--- src/rtl/core_pkg.sv ---
// Shared core definitions: load/store size encodings, LSU state codes and the
// per-access context captured at acceptance.
package core_pkg;

   localparam logic [2:0] F3_B  = 3'b000;
   localparam logic [2:0] F3_H  = 3'b001;
   localparam logic [2:0] F3_W  = 3'b010;
   localparam logic [2:0] F3_BU = 3'b100;
   localparam logic [2:0] F3_HU = 3'b101;

   localparam logic [1:0] IDLE      = 2'd0;
   localparam logic [1:0] REQ       = 2'd1;
   localparam logic [1:0] WAIT_RESP = 2'd2;
   localparam logic [1:0] RESP      = 2'd3;

   typedef struct packed {
      logic       we;
      logic [1:0] lane;
      logic [2:0] func3;
   } lsu_ctx_t;

   // Byte at little-endian offset lane within a 32-bit word.
   function automatic logic [7:0] pick_byte(input logic [31:0] word, input logic [1:0] lane);
      return word[{lane, 3'b000} +: 8];
   endfunction

endpackage

--- src/rtl/lsu_req_if.sv ---
// Byte-addressed data memory port: request/grant handshake plus response channel.
interface lsu_req_if;

   logic        mem_req;
   logic        mem_we;
   logic [31:0] mem_addr;
   logic [3:0]  mem_be;
   logic [31:0] mem_wdata;
   logic        mem_gnt;
   logic        mem_rvalid;
   logic [31:0] mem_rdata;

   modport master (
      output mem_req, mem_we, mem_addr, mem_be, mem_wdata,
      input  mem_gnt, mem_rvalid, mem_rdata
   );

   modport slave (
      input  mem_req, mem_we, mem_addr, mem_be, mem_wdata,
      output mem_gnt, mem_rvalid, mem_rdata
   );

endinterface

--- src/rtl/lsu_align.sv ---
// Size/alignment formatter for byte-addressed accesses: byte enables, lane
// replication of store data, load extraction and legality checks.
module lsu_align
   import core_pkg::*;
(
   input  logic        we,
   input  logic [2:0]  func3,
   input  logic [1:0]  addr,
   input  logic [31:0] wdata,
   input  logic [31:0] rdata,
   output logic [3:0]  be,
   output logic [31:0] wdata_rep,
   output logic [31:0] rdata_ext,
   output logic        misalign,
   output logic        illegal
);

   logic [7:0]  byte_sel;
   logic [15:0] half_sel;

   assign byte_sel = pick_byte(rdata, addr);
   assign half_sel = addr[1] ? rdata[31:16] : rdata[15:0];

   always_comb begin
      // NOTE: every output gets a default before the case, so no path can infer a latch.
      be        = 4'b0000;
      wdata_rep = wdata;
      rdata_ext = 32'h0;
      misalign  = 1'b0;
      illegal   = 1'b0;
      case (func3)
         F3_B: begin
            be        = 4'b0001 << addr;
            wdata_rep = {4{wdata[7:0]}};
            rdata_ext = {{24{byte_sel[7]}}, byte_sel};
         end
         F3_BU: begin
            be        = 4'b0001 << addr;
            wdata_rep = {4{wdata[7:0]}};
            rdata_ext = {24'h0, byte_sel};
            illegal   = we;
         end
         F3_H: begin
            be        = 4'b0011 << addr;
            wdata_rep = {2{wdata[15:0]}};
            rdata_ext = {{16{half_sel[15]}}, half_sel};
            misalign  = addr[0];
         end
         F3_HU: begin
            be        = 4'b0011 << addr;
            wdata_rep = {2{wdata[15:0]}};
            rdata_ext = {16'h0, half_sel};
            misalign  = addr[0];
            illegal   = we;
         end
         F3_W: begin
            be        = 4'b1111;
            rdata_ext = rdata;
            misalign  = |addr;
         end
         default: illegal = 1'b1;
      endcase
   end

endmodule

--- src/rtl/lsu_req.sv ---
// Single-outstanding load/store initiator: accepts one access from execute,
// drives the data memory port and returns formatted load data or an error.
module lsu_req
   import core_pkg::*;
#(
   parameter int unsigned TIMEOUT = 16   // minimum 2
) (
   input  logic        clk,
   input  logic        rst_n,
   input  logic        req_valid,
   output logic        req_ready,
   input  logic        req_we,
   input  logic [31:0] req_addr,
   input  logic [31:0] req_wdata,
   input  logic [2:0]  req_func3,
   output logic        resp_valid,
   output logic [31:0] resp_rdata,
   output logic        resp_misalign,
   output logic        resp_err,
   lsu_req_if.master   mem
);

   localparam int unsigned WDOG_W = (TIMEOUT > 2) ? $clog2(TIMEOUT) : 1;
   localparam logic [WDOG_W-1:0] WDOG_LAST = WDOG_W'(TIMEOUT - 1);

   logic [1:0]        state_q,    state_d;
   lsu_ctx_t          ctx_q,      ctx_d;
   logic [31:0]       addr_q,     addr_d;
   logic [3:0]        be_q,       be_d;
   logic [31:0]       wdata_q,    wdata_d;
   logic [31:0]       rdata_q,    rdata_d;
   logic              misalign_q, misalign_d;
   logic              err_q,      err_d;
   logic [WDOG_W-1:0] wdog_q,     wdog_d;

   logic        is_idle;
   logic [2:0]  al_func3;
   logic [1:0]  al_addr;
   logic [3:0]  al_be;
   logic [31:0] al_wdata;
   logic [31:0] al_rdata;
   logic        al_misalign;
   logic        al_illegal;

   // Formatter sees the live request while idle, the captured context afterwards.
   assign is_idle  = (state_q == IDLE);
   assign al_func3 = is_idle ? req_func3     : ctx_q.func3;
   assign al_addr  = is_idle ? req_addr[1:0] : ctx_q.lane;

   lsu_align u_align (
      .we        (req_we),
      .func3     (al_func3),
      .addr      (al_addr),
      .wdata     (req_wdata),
      .rdata     (mem.mem_rdata),
      .be        (al_be),
      .wdata_rep (al_wdata),
      .rdata_ext (al_rdata),
      .misalign  (al_misalign),
      .illegal   (al_illegal)
   );

   always_comb begin
      state_d    = state_q;
      ctx_d      = ctx_q;
      addr_d     = addr_q;
      be_d       = be_q;
      wdata_d    = wdata_q;
      rdata_d    = rdata_q;
      misalign_d = misalign_q;
      err_d      = err_q;
      wdog_d     = wdog_q;
      case (state_q)
         IDLE: begin
            if (req_valid) begin
               ctx_d      = '{we: req_we, lane: req_addr[1:0], func3: req_func3};
               addr_d     = {req_addr[31:2], 2'b00};
               be_d       = al_be;
               wdata_d    = al_wdata;
               rdata_d    = 32'h0;
               misalign_d = al_misalign;
               err_d      = al_illegal;
               state_d    = (al_misalign || al_illegal) ? RESP : REQ;
            end
         end
         REQ: begin
            if (mem.mem_gnt) begin
               wdog_d = '0;
               if (mem.mem_rvalid) begin
                  rdata_d = ctx_q.we ? 32'h0 : al_rdata;
                  state_d = RESP;
               end else begin
                  state_d = WAIT_RESP;
               end
            end
         end
         WAIT_RESP: begin
            // A response landing on the timeout cycle takes priority over the abort.
            if (mem.mem_rvalid) begin
               rdata_d = ctx_q.we ? 32'h0 : al_rdata;
               state_d = RESP;
            end else if (wdog_q == WDOG_LAST) begin
               rdata_d = 32'h0;
               err_d   = 1'b1;
               state_d = RESP;
            end else begin
               wdog_d = wdog_q + 1'b1;
            end
         end
         RESP: begin
            rdata_d    = 32'h0;
            misalign_d = 1'b0;
            err_d      = 1'b0;
            state_d    = IDLE;
         end
         default: state_d = IDLE;
      endcase
   end

   // NOTE: non-blocking assignments so every flop samples pre-edge values.
   always_ff @(posedge clk or negedge rst_n) begin
      if (!rst_n) begin
         state_q    <= IDLE;
         ctx_q      <= '0;
         addr_q     <= 32'h0;
         be_q       <= 4'b0000;
         wdata_q    <= 32'h0;
         rdata_q    <= 32'h0;
         misalign_q <= 1'b0;
         err_q      <= 1'b0;
         wdog_q     <= '0;
      end else begin
         state_q    <= state_d;
         ctx_q      <= ctx_d;
         addr_q     <= addr_d;
         be_q       <= be_d;
         wdata_q    <= wdata_d;
         rdata_q    <= rdata_d;
         misalign_q <= misalign_d;
         err_q      <= err_d;
         wdog_q     <= wdog_d;
      end
   end

   assign req_ready     = is_idle;
   assign resp_valid    = (state_q == RESP);
   assign resp_rdata    = resp_valid ? rdata_q : 32'h0;
   assign resp_misalign = resp_valid & misalign_q;
   assign resp_err      = resp_valid & err_q;

   assign mem.mem_req   = (state_q == REQ);
   assign mem.mem_we    = ctx_q.we;
   assign mem.mem_addr  = addr_q;
   assign mem.mem_be    = be_q;
   assign mem.mem_wdata = wdata_q;

endmodule
--- src/flat_wrapper.sv ---
// flat-port wrapper written by rule: the top's interface ports become plain ports
module lsu_req_flat import core_pkg::*;
#(
   parameter int unsigned TIMEOUT = 16               
)
  (clk, rst_n, req_valid, req_ready, req_we, req_addr, req_wdata, req_func3, resp_valid, resp_rdata, resp_misalign, resp_err, mem_mem_req, mem_mem_we, mem_mem_addr, mem_mem_be, mem_mem_wdata, mem_mem_gnt, mem_mem_rvalid, mem_mem_rdata);
  lsu_req_if mem_i ();
  input  logic clk;
  input  logic rst_n;
  input  logic req_valid;
  output logic req_ready;
  input  logic req_we;
  input  logic [31:0] req_addr;
  input  logic [31:0] req_wdata;
  input  logic [2:0] req_func3;
  output logic resp_valid;
  output logic [31:0] resp_rdata;
  output logic resp_misalign;
  output logic resp_err;
  output wire logic [$bits(mem_i.mem_req)-1:0] mem_mem_req;
  output wire logic [$bits(mem_i.mem_we)-1:0] mem_mem_we;
  output wire logic [$bits(mem_i.mem_addr)-1:0] mem_mem_addr;
  output wire logic [$bits(mem_i.mem_be)-1:0] mem_mem_be;
  output wire logic [$bits(mem_i.mem_wdata)-1:0] mem_mem_wdata;
  input wire logic [$bits(mem_i.mem_gnt)-1:0] mem_mem_gnt;
  input wire logic [$bits(mem_i.mem_rvalid)-1:0] mem_mem_rvalid;
  input wire logic [$bits(mem_i.mem_rdata)-1:0] mem_mem_rdata;
  assign mem_mem_req = mem_i.mem_req;
  assign mem_mem_we = mem_i.mem_we;
  assign mem_mem_addr = mem_i.mem_addr;
  assign mem_mem_be = mem_i.mem_be;
  assign mem_mem_wdata = mem_i.mem_wdata;
  assign mem_i.mem_gnt = mem_mem_gnt;
  assign mem_i.mem_rvalid = mem_mem_rvalid;
  assign mem_i.mem_rdata = mem_mem_rdata;
  lsu_req #(.TIMEOUT(TIMEOUT)) u_core (.clk(clk), .rst_n(rst_n), .req_valid(req_valid), .req_ready(req_ready), .req_we(req_we), .req_addr(req_addr), .req_wdata(req_wdata), .req_func3(req_func3), .resp_valid(resp_valid), .resp_rdata(resp_rdata), .resp_misalign(resp_misalign), .resp_err(resp_err), .mem(mem_i));
endmodule
--- config.mk ---
export PLATFORM = asap7
export DESIGN_NAME = lsu_req_flat
export DESIGN_NICKNAME = d
export VERILOG_FILES = /design/src/rtl/core_pkg.sv /design/src/rtl/lsu_req_if.sv /design/src/rtl/lsu_align.sv /design/src/rtl/lsu_req.sv /design/src/flat_wrapper.sv
export SDC_FILE = /design/constraint.sdc
export NUM_CORES = 1
export LEC_CHECK = 0
export ABC_AREA = 1
export BUFFER_PORTS_ARGS = -buffer_cell BUFx4_ASAP7_75t_R
export CAP_MARGIN = 20
export CELL_PAD_IN_SITES_DETAIL_PLACEMENT = 2
export CELL_PAD_IN_SITES_GLOBAL_PLACEMENT = 2
export CORE_ASPECT_RATIO = 0.5
export CORE_UTILIZATION = 35
export CORNER = BC
export DETAILED_ROUTE_END_ITERATION = 10
export HOLD_SLACK_MARGIN = 15.0
export PLACE_DENSITY_LB_ADDON = 0.05
export SLEW_MARGIN = 10
export SYNTH_ARGS = -nofsm -noshare
export SYNTH_HDL_FRONTEND = slang
export SYNTH_SLANG_ARGS = --single-unit
--- constraint.sdc ---
# times in ps, capacitances in fF
create_clock -name clk -period 290 [get_ports clk]
set_input_delay 58 -clock clk [delete_from_list [all_inputs] [get_ports clk]]
set_output_delay 58 -clock clk [all_outputs]
set_load 2 [all_outputs]
After elaboration in Yosys (flattened, before gate mapping) --
Index checks and enable logic that the tools add are counted.
Word-level totals: register bits after elaboration 112, input bits 105, logic and storage cells 82
Operators by class: add/subtract/negate cells 1, equal/unequal tests 15, shifts and indexed selects 3, mux-type cells 33, bitwise logic cells 2, reductions and logical operators 17
Operators by type and width (number):
- 2-to-1 mux 32 bit | 7
- case mux 32 bit (5 select lines) | 1
- case mux 32 bit (4 select lines) | 1
- case mux 32 bit (2 select lines) | 1
- variable part select 32 x 6 -> 8 bit | 1
- 2-to-1 mux 16 bit | 1
- 2-to-1 mux 2 bit | 6
- 2-to-1 mux 4 bit | 3
- case mux 4 bit (3 select lines) | 1
- AND reduction 4 bit | 3
- case mux 2 bit (4 select lines) | 1
- case mux 4 bit (2 select lines) | 1
- OR reduction 2 bit | 4
- equality test 3 bit, second input constant | 2
- inequality test 2 x 1 -> 1 bit, second input constant | 3
- inequality test 2 bit, second input constant | 3
- case mux 1 bit (2 select lines) | 3
- 2-to-1 mux 1 bit | 5
- adder 4 x 1 -> 4 bit, second input constant | 1
- equality test 2 bit, second input constant | 2
- equality test 4 bit, second input constant | 1
- AND reduction 2 bit | 2
- nonzero test 2 bit | 2
- << shifter 1 x 2 -> 4 bit, first input constant | 1
- 14 further kinds | 15

Longest topological paths before layout --
Gate-level depths: netlist (run 1).
depth in word-level cells 9, mapped depth 12, gate-level depth less buffers 9

Modules after synthesis --
From an unflattened synthesis (run 1), not the netlist that was laid out.
Unflattened totals: cell total of the unflattened synthesis 925, area total of the unflattened synthesis 118.098 um2
Modules (own cells, without submodules):
- lsu_req | times used 1, cells an instance 672, area each 91.387 um2, seq. area each 42.457 um2
- lsu_align | times used 1, cells an instance 253, area each 26.711 um2, seq. area each 0.000 um2

Least setup slack after synthesis (run 1) --
OpenSTA, ideal clock, no wires.
path type register to register, start register u_core.state_q[0], end register u_core.rdata_q[19], setup time 15.0 ps, data arrival time 238.9 ps, data required time 275.0 ps, setup slack 36.2 ps, stages on the path, launching flop included 10, period minus slack after synthesis 253.8 ps, path through DFFASRHQNx1 > BUFx16f > AOI21x1 > NOR2x2 > INVx6 > OAI21x1 > AOI21x1 > BUFx6f > OAI21x1 > NAND2x2
On the way: cells in the longest elaborated chain, start to end 8, elaborated cells between the ends (all ways) 24
RTL lines:
- from (decl) | RTL line lsu_req.sv:26 | logic [1:0] state_q, state_d;
- from (signal assigned) | RTL line lsu_req.sv:133 | state_q <= state_d;
- logical NOT 2 bit | RTL line lsu_req.sv:46, lsu_req.sv:73
- 2-to-1 mux 2 bit / 2-to-1 mux 3 bit (equally long branches) | RTL line lsu_req.sv:48, lsu_req.sv:47
- variable part select 32 x 6 -> 8 bit, or another cell as far along | RTL line core_pkg.sv:24 | return word[{lane, 3'b000} +: 8];
- case mux 32 bit (5 select lines) | RTL line lsu_align.sv:31 | case (func3)
- 2-to-1 mux 32 bit | RTL line lsu_req.sv:90, lsu_req.sv:100
- 2-to-1 mux 32 bit | RTL line lsu_req.sv:89 | if (mem.mem_rvalid) begin
- 2-to-1 mux 32 bit | RTL line lsu_req.sv:87 | if (mem.mem_gnt) begin
- case mux 32 bit (4 select lines) | RTL line lsu_req.sv:73 | case (state_q)
- to (signal assigned) | RTL line lsu_req.sv:138 | rdata_q <= rdata_d;
- to (decl) | RTL line lsu_req.sv:31 | logic [31:0] rdata_q, rdata_d;
Parallel ways exist; a longest one is shown, timed or not. The select of a mux whose other input is x is not followed. A chain may end at the register's enable or synchronous reset.

Worst setup path after layout (run 1) --
start register u_core.state_q[0], end register u_core.rdata_q[15]
The elaborated chain is that of the path after synthesis.

==> impl_metrics.json, run 1 <==
{
  "die_x_um": 26.73,
  "fp.coreArea_um2": 299.8,
  "worstRegToRegCells": 11,
  "synth-compound-area-share": 0.2249,
  "path_cells": "BUFx3, NAND2x2, BUFx3, NOR2x2, NOR2x2, INVx6, OAI21x1, AOI21x1, BUFx6f, OAI21x1, NAND2x2",
  "die_h_um": 14.37,
  "switching_share": 0.4847,
  "post-route-min-period_ps": 279.9,
  "setup_violations": 0,
  "tightestPinTransition_ps": 161.6,
  "fin_tns_setup_ps": 0,
  "synth_comb_area_leader": "simple AND/OR/NAND/NOR gates",
  "yosys.area_share.simple": 0.2779,
  "wl_per_cell_um": 2.280,
  "synth_ff_type": "DFFASRHQNx1",
  "fin_nets": 1232,
  "worstPathRequired_ps": 322,
  "synthXorXnorAreaFrac": 0,
  "clk_pin_slew_ps": 18,
  "grt_max_degree": 65,
  "crit_path_max_incr_delay_ps": 49,
  "n_fill_cell": 2004,
  "skew_ps": 3.921,
  "arrival_ps": 312,
  "antennaDiodeCount": 0,
  "rsz0062_at_grt": "false",
  "yosys_warnings": 1,
  "finalCritPeriodShare": 0.9652,
  "synth_seq_cells": 112,
  "holdBufCountCts": 0,
  "synth.avg_cell_area_um2": 0.1323,
  "total_power_mw": 4.370,
  "final_cell_mix": "BUFx4, INVx1, DFFASRHQNx1, TIEHIx1, NOR2x1",
  "vias": 8047,
  "clock_latency_ps": 46,
  "rows": 45,
  "cts_resized": 0,
  "hold_path_class": "in -> reg",
  "cts_setup_buffers": 0,
  "cts_tree": "built",
  "area_growth_pct": 28.67,
  "grt_pass1_vias": 8372,
  "maxCapViolations": 0,
  "cts_inserted_buffers": 9,
  "final_common_cell": "BUFx4",
  "portBuffers": 208,
  "gp_congestion": 0.5619,
  "grt_pass1_wl_um": 4383,
  "start_util": 0.3570,
  "slowest_stage": "DFFASRHQNx1",
  "drcViolationCount": 0,
  "p_leak_nw": 71.45,
  "p_clk_frac": 0.091,
  "synthCells": 809,
  "drt_wl_total_um": 2786,
  "synth_top_area_frac": 0.3967,
  "slew-limit-headroom": 0.4949,
  "hold_violations": 0,
  "fmax_mhz": 3572,
  "dp_hpwl_um": 2225,
  "die_area_um2": 384.0,
  "antenna_left": 0,
  "htreeDepth": 3,
  "pwr-share-seq": 0.259,
  "vdd_drop_max_mv": 7.595,
  "clock_path_buffers": 2,
  "whs_path_depth": 2,
  "synth_top_cell_by_area": "DFFASRHQNx1",
  "io_pins": 211,
  "cts_root_buf": "BUFx8",
  "cts.sinks": 112,
  "synth_area_leaders": "DFFASRHQNx1, OAI21x1, NOR2x1",
  "p_per_area_nw_per_um2": 31730,
  "start_kind": "register",
  "status": "finished clean",
  "grt_use_total": 0.09080,
  "synth_adder_area_share": 0,
  "power.internal_mw": 2.252,
  "p_sw_mw": 2.118,
  "final_max_slew_viol_count": 0,
  "combPwrFrac": 0.650,
  "drive_gt1_frac": 0.3083,
  "netlist_area_um2": 107.0,
  "synth.distinct_cells": 31,
  "endpoint_kind": "register",
  "via_per_inst": 6.585,
  "critPathKind": "reg -> reg",
  "first_iter_violations": 115,
  "drt_first_pass_iters": 3,
  "seq_area_frac_synth": 0.3967,
  "crit_fanout": 24,
  "grt_overflow": 0,
  "ys_async_sr_fraction": 1.000
}
-- state kept, by name, indices dropped and copies added, names as in the netlist --
signal / cells
u_core.ctx_q: 5
u_core.err_q: 1
u_core.mem.mem_addr: 30
u_core.mem.mem_be: 4
u_core.mem.mem_wdata: 32
u_core.mem.mem_we: 1
u_core.misalign_q: 1
u_core.rdata_q: 32
u_core.state_q: 2
u_core.wdog_q: 4
-- synth_stat cells, types with 2 or more instances --
library cell and instances:
AND2x2 47, AND3x1 5, AO21x1 55, AOI21x1 34, AOI22x1 30, BUFx2 28, BUFx3 4, BUFx4f 2
BUFx6f 5, DFFASRHQNx1 112, INVx1 145, NAND2x1 83, NAND2x2 23, NAND3x1 31, NOR2x1 88, NOR2x2 4
NOR3x1 6, OA21x2 17, OAI21x1 76, OR3x1 3
-- power groups by stage --
stage | clock network (mW) | logic (mW) | registers (mW)
6_report | 0.398 | 2.84 | 1.13
5_1_grt | 0.427 | 2.98 | 1.15
4_1_cts | 0.408 | 2.87 | 1.14
3_5_place_dp | 0 | 2.86 | 1.15
3_3_place_gp | 0 | 2.83 | 1.14
2_1_floorplan | 0 | 2.20 | 1.13
-- critical path, delay by kind of cell (launching register included) --
| kind | cells | cell delay, ps |
|---|---|---|
| flip-flops | 1 | 49 |
| buffers and inverters | 4 | 77 |
| AND/OR/NAND/NOR | 4 | 67 |
| AO/OA/AOI/OAI | 3 | 44 |
-- path summary, 6_finish.rpt --
path                                          start                       end  slack [ps]
setup / recovery                  u_core.state_q[0]        u_core.rdata_q[15]          10
hold / removal                            req_valid         u_core.misalign_q          23
max in group asynchronous                     rst_n   u_core.mem.mem_wdata[9]         191
hold reg to reg            u_core.mem.mem_wdata[29]  u_core.mem.mem_wdata[29]          40
min in group asynchronous                     rst_n  u_core.mem.mem_wdata[26]          31
setup reg to reg                  u_core.state_q[0]        u_core.rdata_q[15]          10
-- kinds of logic after synthesis --
logic type	after synthesis
AND/OR/NAND/NOR	291
AO/OA/AOI/OAI	214
buffers and inverters	190
flip-flops	112
other	2
-- metrics by stage --
step / cells / cell area, µm² / utilization / worst slack [ps] / hold WS, ps
6_report: 1222 / 137.7 / 0.4593 / 10.08 / 22.61
4_1_cts: 1222 / 137.7 / 0.4593 / 17.32 / 20.84
5_1_grt: 1222 / 137.7 / 0.4593 / 5.449 / 18.89
3_5_place_dp: 1206 / 134.8 / 0.4495 / 26.98 / 39.69
3_3_place_gp: 1206 / 134.8 / 0.4495 / 30.43 / 39.13
2_1_floorplan: 921 / 111.9 / - / 36.17 / 38.14
-- layer usage --
metal / routed length [µm] / share of wire / vias up / track usage
M6: 0 / 0 / 0 / 0
M5: 142 / 0.051 / 2 / 0.02941
M3: 1414 / 0.51 / 358 / 0.1910
M2: 1025 / 0.37 / 4475 / 0.1837
M4: 203 / 0.073 / 159 / 0.03742
M7: 0 / 0 / - / 0
M1: - / - / 3053 / -
-- layout make-up --
class | count | area [µm²] | area share
flip-flops and latches | 112 | 42.46 | 0.3083
well taps | 90 | 2.624 | 0.01906
multi-input cells | 505 | 53.93 | 0.3916
clock inverters | 6 | 1.298 | 0.009422
inverters | 147 | 6.517 | 0.04732
tie cells | 114 | 4.986 | 0.03621
repair buffers | 238 | 24.26 | 0.1762
clock buffers | 10 | 1.648 | 0.01196
No activity file was read; power rests on OpenSTA's default activity.
==> inputs of run 2 (changes only) <==
PLACE_DENSITY_LB_ADDON = 0.1   (was 0.05)
==> run 2 against run 1 <==
  * Worst setup slack gained 2.6 ps
  * Sequential power about the same
  * Clock power up 3%
  * Worst hold slack worse by 8.5 ps
  * Wire length rose by 1.9%
  * Die area is the same
  * Flip-flop and latch count stayed put
  * Critical path depth is 6 lower
==> impl_metrics.json, run 2 (synthesis gave the netlist of run 1 again) <==
{
  "n_fill_cell": 1996,
  "status": "finished clean",
  "fin_tns_setup_ps": 0,
  "arrival_ps": 219,
  "drt_wl_total_um": 2839,
  "clock_path_buffers": 2,
  "rows": 45,
  "hold_violations": 0,
  "grt_max_degree": 52,
  "final_cell_mix": "BUFx4, INVx1, DFFASRHQNx1, TIEHIx1, NOR2x1",
  "final_max_slew_viol_count": 0,
  "worstPathRequired_ps": 232,
  "final_util": 0.4577,
  "p_per_area_nw_per_um2": 31820,
  "p_sw_mw": 2.110,
  "grt_pass1_vias": 8355,
  "die_area_um2": 384.0,
  "drcViolationCount": 0,
  "vias": 8057,
  "io_pins": 211,
  "worstReg2RegEnd": "u_core.rdata_q[3]",
  "finalCritPeriodShare": 0.9562,
  "cts_root_buf": "BUFx8",
  "postPlaceCellArea_um2": 134.5,
  "cp_top_family": "buffers and inverters",
  "dp_hpwl_um": 2243,
  "area_growth_pct": 28.23,
  "r2r-start": "u_core.state_q[1]",
  "start_kind": "register",
  "total_power_mw": 4.367,
  "path_common_cell": "BUFx4",
  "gp_congestion": 0.5646,
  "slew-limit-headroom": 0.3671,
  "skew_ps": 3.827,
  "rsz0062_at_grt": "false",
  "grt_use_total": 0.09246,
  "cts_inserted_buffers": 9,
  "grt_overflow": 0,
  "path_cells": "BUFx4f, NOR2x1, BUFx4, AND2x2, BUFx4",
  "crit_path_max_incr_delay_ps": 47,
  "pwr-share-seq": 0.260,
  "holdBufCountCts": 0,
  "cts.sinks": 112,
  "slowest_stage": "DFFASRHQNx1",
  "fp.coreArea_um2": 299.8,
  "power.internal_mw": 2.257,
  "p_leak_nw": 71.46,
  "dpl.cell_count": 1202,
  "clock_latency_ps": 46,
  "worstRegToRegCells": 11,
  "stdcell_area_um2": 137.2,
  "final_common_cell": "BUFx4",
  "p_clk_frac": 0.094,
  "critPathBufInv": 3,
  "layout.cells.non_filler": 1219,
  "start_util": 0.3570,
  "combPwrFrac": 0.647,
  "antenna_left": 0,
  "crit_fanout": 36,
  "endpoint_kind": "primary output",
  "fin_nets": 1229,
  "setup_violations": 0,
  "place_ws_ps": 10.96,
  "fin_hold_ws_ps": 14.16,
  "critPathKind": "reg -> out",
  "switching_share": 0.4832,
  "cts_tree": "built",
  "drt_first_pass_iters": 2,
  "die_h_um": 14.37,
  "hold_path_class": "in -> async",
  "post-route-min-period_ps": 277.3,
  "critical_path.startpoint": "u_core.state_q[1]",
  "critical_path_depth": 5,
  "antennaDiodeCount": 0,
  "r2r_slack_ps": 17,
  "grt_pass1_wl_um": 4437,
  "fmax_mhz": 3606,
  "portBuffers": 208,
  "first_iter_violations": 149,
  "via_per_inst": 6.610,
  "die_x_um": 26.73,
  "maxCapViolations": 0,
  "crit_end": "resp_rdata[23]",
  "finalWorstSetupSlack_ps": 12.70,
  "drive_gt1_frac": 0.3082,
  "tightestPinTransition_ps": 202.5,
  "htreeDepth": 3,
  "wl_per_cell_um": 2.329,
  "clk_pin_slew_ps": 19,
  "vdd_drop_max_mv": 7.981
}
## run 2: changes by cell type in the layout (fill, tap and decap cells not counted)
| cell | delta |
|---|---|
| BUFx4 | +1 |
| BUFx12 | +1 |
| BUFx4f | +1 |
| INVx4 | +1 |
| INVx1 | -2 |
| CKINVDCx5p33 | -1 |
| INVx2 | +2 |
| BUFx6f | +1 |
| CKINVDCx6p67 | -1 |
| BUFx3 | -6 |
## run 2: metal layers
metal	track usage	up-vias	routed length (µm)
M2	0.1930	4475	1068
M6	0	0	0
M4	0.03610	170	203
M1	-	3047	-
M7	0	-	0
M5	0.03693	0	181
M3	0.1859	365	1385
## run 2: power by group through the flow
stage	Combinational, mW	Clock, mW	Sequential [mW]
global placement	2.80	0	1.15
floorplan	2.20	0	1.13
CTS	2.85	0.417	1.14
global route	2.97	0.433	1.15
finish	2.82	0.409	1.13
detailed placement	2.84	0	1.15
## run 2: worst min-delay path by stage
stage | start | endpoint | slack (ps)
final | rst_n | u_core.mem.mem_addr[13] | 14
after global routing | rst_n | u_core.mem.mem_addr[13] | 20
after CTS | req_valid | u_core.misalign_q | 21
after detailed placement | u_core.mem.mem_wdata[26] | u_core.mem.mem_wdata[26] | 40
after global placement | u_core.wdog_q[3] | u_core.wdog_q[3] | 39
after floorplan | u_core.wdog_q[3] | u_core.wdog_q[3] | 38
## run 2: layout make-up
type	instances	area (µm²)	share of cell area
multi-input cells	505	53.93	0.3930
clock inverters	5	0.7144	0.005206
tie cells	114	4.986	0.03633
inverters	147	6.546	0.04770
clock buffers	11	1.881	0.01370
flip-flops and latches	112	42.46	0.3094
repair buffers	235	24.10	0.1756
well taps	90	2.624	0.01912
## run 2: what timing repair did
action,4_1_cts,5_1_grt
setup buffers,1,0
gates resized for setup,3,1
setup endpoints to repair,34,4
endpoints found under the hold margin,0,0
==> inputs of run 3 (changes only) <==
CORE_UTILIZATION = 32   (was 35)
SYNTH_HIERARCHICAL = 1   (was unset)
SYNTH_MINIMUM_KEEP_SIZE = 0   (was unset)
clock period = 250 ps   (was 290 ps; I/O delays follow)
==> run 3 against run 2 <==
  * The run now ends with setup timing unresolved
  * Count of clock-buffer cells in the layout is 1 lower
  * Flip-flop and latch count stayed put
  * Worst setup slack worse by 28 ps
  * Die area is 18% higher
  * Critical path depth is 8 higher
  * Global-route usage is 0.49 points lower
  * Via count is 11% higher
  * Area after synthesis is 10% higher
  * Register-to-register slack worse by 33 ps
  * Worst hold slack better by 4.6 ps
  * Sequential share of layout area is 4.2 points lower
  * Critical path type is now reg -> reg
  * Critical endpoint is now u_core/rdata_q[6]
==> impl_metrics.json, run 3 <==
{
  "status": "finished with violations",
  "violations": "setup timing",
  "tightestPinTransition_ps": 149.0,
  "multi_input_area_um2": 64.50,
  "cts.sinks": 112,
  "yosys_warnings": 34,
  "io_pins": 211,
  "grt_overflow": 0,
  "final_cell_mix": "BUFx4, INVx1, DFFASRHQNx1, TIEHIx1, NAND2x1",
  "fmax_mhz": 3763,
  "drt_wl_total_um": 3365,
  "drive_gt1_frac": 0.3417,
  "arrival_ps": 307,
  "final_common_cell": "BUFx4",
  "p_leak_nw": 90.13,
  "start_util": 0.3227,
  "crit_fanout": 23,
  "synth_top_cell_by_area": "DFFASRHQNx1",
  "grt_max_degree": 47,
  "dpl.cell_count": 1359,
  "drcViolationCount": 0,
  "netlist_area_um2": 118.1,
  "first_iter_violations": 125,
  "combPwrFrac": 0.710,
  "die_x_um": 29.17,
  "antenna_left": 0,
  "clock_latency_ps": 46,
  "pwr-share-seq": 0.210,
  "post-route-min-period_ps": 265.7,
  "drt_first_pass_iters": 4,
  "clk_pin_slew_ps": 18,
  "setup_violations": 40,
  "fin_hold_ws_ps": 18.74,
  "die_h_um": 15.58,
  "fp.coreArea_um2": 366.0,
  "critPathKind": "reg -> reg",
  "final_util": 0.4332,
  "via_per_inst": 6.387,
  "place_ws_ps": -9.500,
  "n_fill_cell": 2305,
  "die_area_um2": 454.6,
  "synth.distinct_cells": 29,
  "vdd_drop_max_mv": 10.69,
  "rows": 50,
  "rsz0062_at_grt": "true",
  "vias": 8936,
  "grt_pass1_vias": 9249,
  "postPlaceCellArea_um2": 148.9,
  "synth_seq_cells": 112,
  "start_kind": "register",
  "final_max_slew_viol_count": 0,
  "htreeDepth": 3,
  "wl_per_cell_um": 2.405,
  "finalCritPeriodShare": 1.063,
  "synth_area_leaders": "DFFASRHQNx1, NAND2x1, NOR2x1",
  "synth_top_area_frac": 0.3595,
  "layout.cells.non_filler": 1399,
  "p_sw_mw": 2.881,
  "grt_pass1_wl_um": 5045,
  "area_growth_pct": 34.23,
  "antennaDiodeCount": 0,
  "p_clk_frac": 0.081,
  "maxCapViolations": 0,
  "stdcell_area_um2": 158.5,
  "cts_tree": "built",
  "dp_hpwl_um": 2539,
  "skew_ps": 3.605,
  "gp_congestion": 0.5586,
  "hold_violations": 0,
  "cts_root_buf": "BUFx8",
  "power.internal_mw": 3.209,
  "portBuffers": 208,
  "hold_path_class": "in -> async",
  "worstPathRequired_ps": 292,
  "p_per_area_nw_per_um2": 38420,
  "finalWorstSetupSlack_ps": -15.71,
  "endpoint_kind": "register",
  "regArea_um2": 42.46,
  "synth.most_common_cell": "INVx1",
  "switching_share": 0.4731,
  "cts_inserted_buffers": 9,
  "slew-limit-headroom": 0.5342,
  "grt_use_total": 0.08761,
  "clock_path_buffers": 2,
  "synth_ff_type": "DFFASRHQNx1",
  "ys_async_sr_fraction": 1.000,
  "synthCells": 925,
  "seq_area_frac_synth": 0.3595,
  "synth.avg_cell_area_um2": 0.1277,
  "fin_tns_setup_ps": -271.5,
  "synth_top_cells_by_count": "INVx1, DFFASRHQNx1, NAND2x1",
  "fin_nets": 1373,
  "total_power_mw": 6.090
}
run 3: cell families after synthesis:
family | count (synthesis) | synth area share
other | 2 | 0.0007407
and+or+nand+nor | 355 | 0.3104
buffers and inverters | 218 | 0.1109
xor gates and xnor gates | 1 | 0.001358
DFF | 112 | 0.3595
AOI/OAI and AO/OA | 237 | 0.2172
run 3: worst paths after layout:
kind                                     from  depth (start not counted)                        to  slack [ps]
max in group asynchronous               rst_n                          3        u_core/rdata_q[27]         138
hold / removal                          rst_n                          2  u_core/mem.mem_wdata[14]          19
hold reg to reg            u_core/rdata_q[23]                          3        u_core/rdata_q[23]          46
setup / recovery            u_core/state_q[0]                         13         u_core/rdata_q[6]         -16
min in group clk                 req_addr[11]                          2   u_core/mem.mem_addr[11]          19
setup reg to reg            u_core/state_q[0]                         13         u_core/rdata_q[6]         -16
run 3: area by class of cell:
cell class,instances,area share
multi-input combinational,593,0.4069
sequential,112,0.2678
timing repair buffer,292,0.2064
inverter,146,0.04249
tie,114,0.03145
tap,126,0.02318
clock buffer,10,0.01104
clock inverter,6,0.01076
run 3: per-layer routing:
layer,up-vias,GRT usage,part of all wire,routed length [µm]
M2,4976,0.1864,0.39,1326
M1,3460,-,-,-
M4,191,0.02241,0.038,129
M7,-,0,0,0
M6,0,0,0,0
M3,309,0.1869,0.51,1723
M5,0,0.02970,0.055,186
run 3: power by group through the flow:
stage          clock network (mW)  logic, mW  registers, mW
2_1_floorplan                   0       3.05           1.26
3_5_place_dp                    0       4.03           1.30
6_report                    0.490       4.32           1.28
4_1_cts                     0.502       4.11           1.28
3_3_place_gp                    0       3.99           1.29
5_1_grt                     0.523       4.52           1.30
run 3: timing repair:
| item | 4_1_cts | 5_1_grt |
|---|---|---|
| cloned | 2 | 5 |
| hold endpoints to repair | 11 | 2 |
| hold buffers | 1 | 2 |
| gates resized for setup | 11 | 91 |
| setup endpoints to repair | 60 | 66 |
| setup buffers | 3 | 11 |
| pin swaps | 9 | 18 |
run 3: worst max-delay path, stage by stage (launching register included):
cell         delay (ps)
DFFASRHQNx1          46
NAND2x1              18
BUFx6f               17
NAND2x2               6
OA21x2               24
BUFx10               27
NAND2x1              22
OAI21x1              15
NAND2x1              15
NAND3x1               9
NAND2x1              11
AOI21x1              10
NAND3x1              19
NAND2x1               8
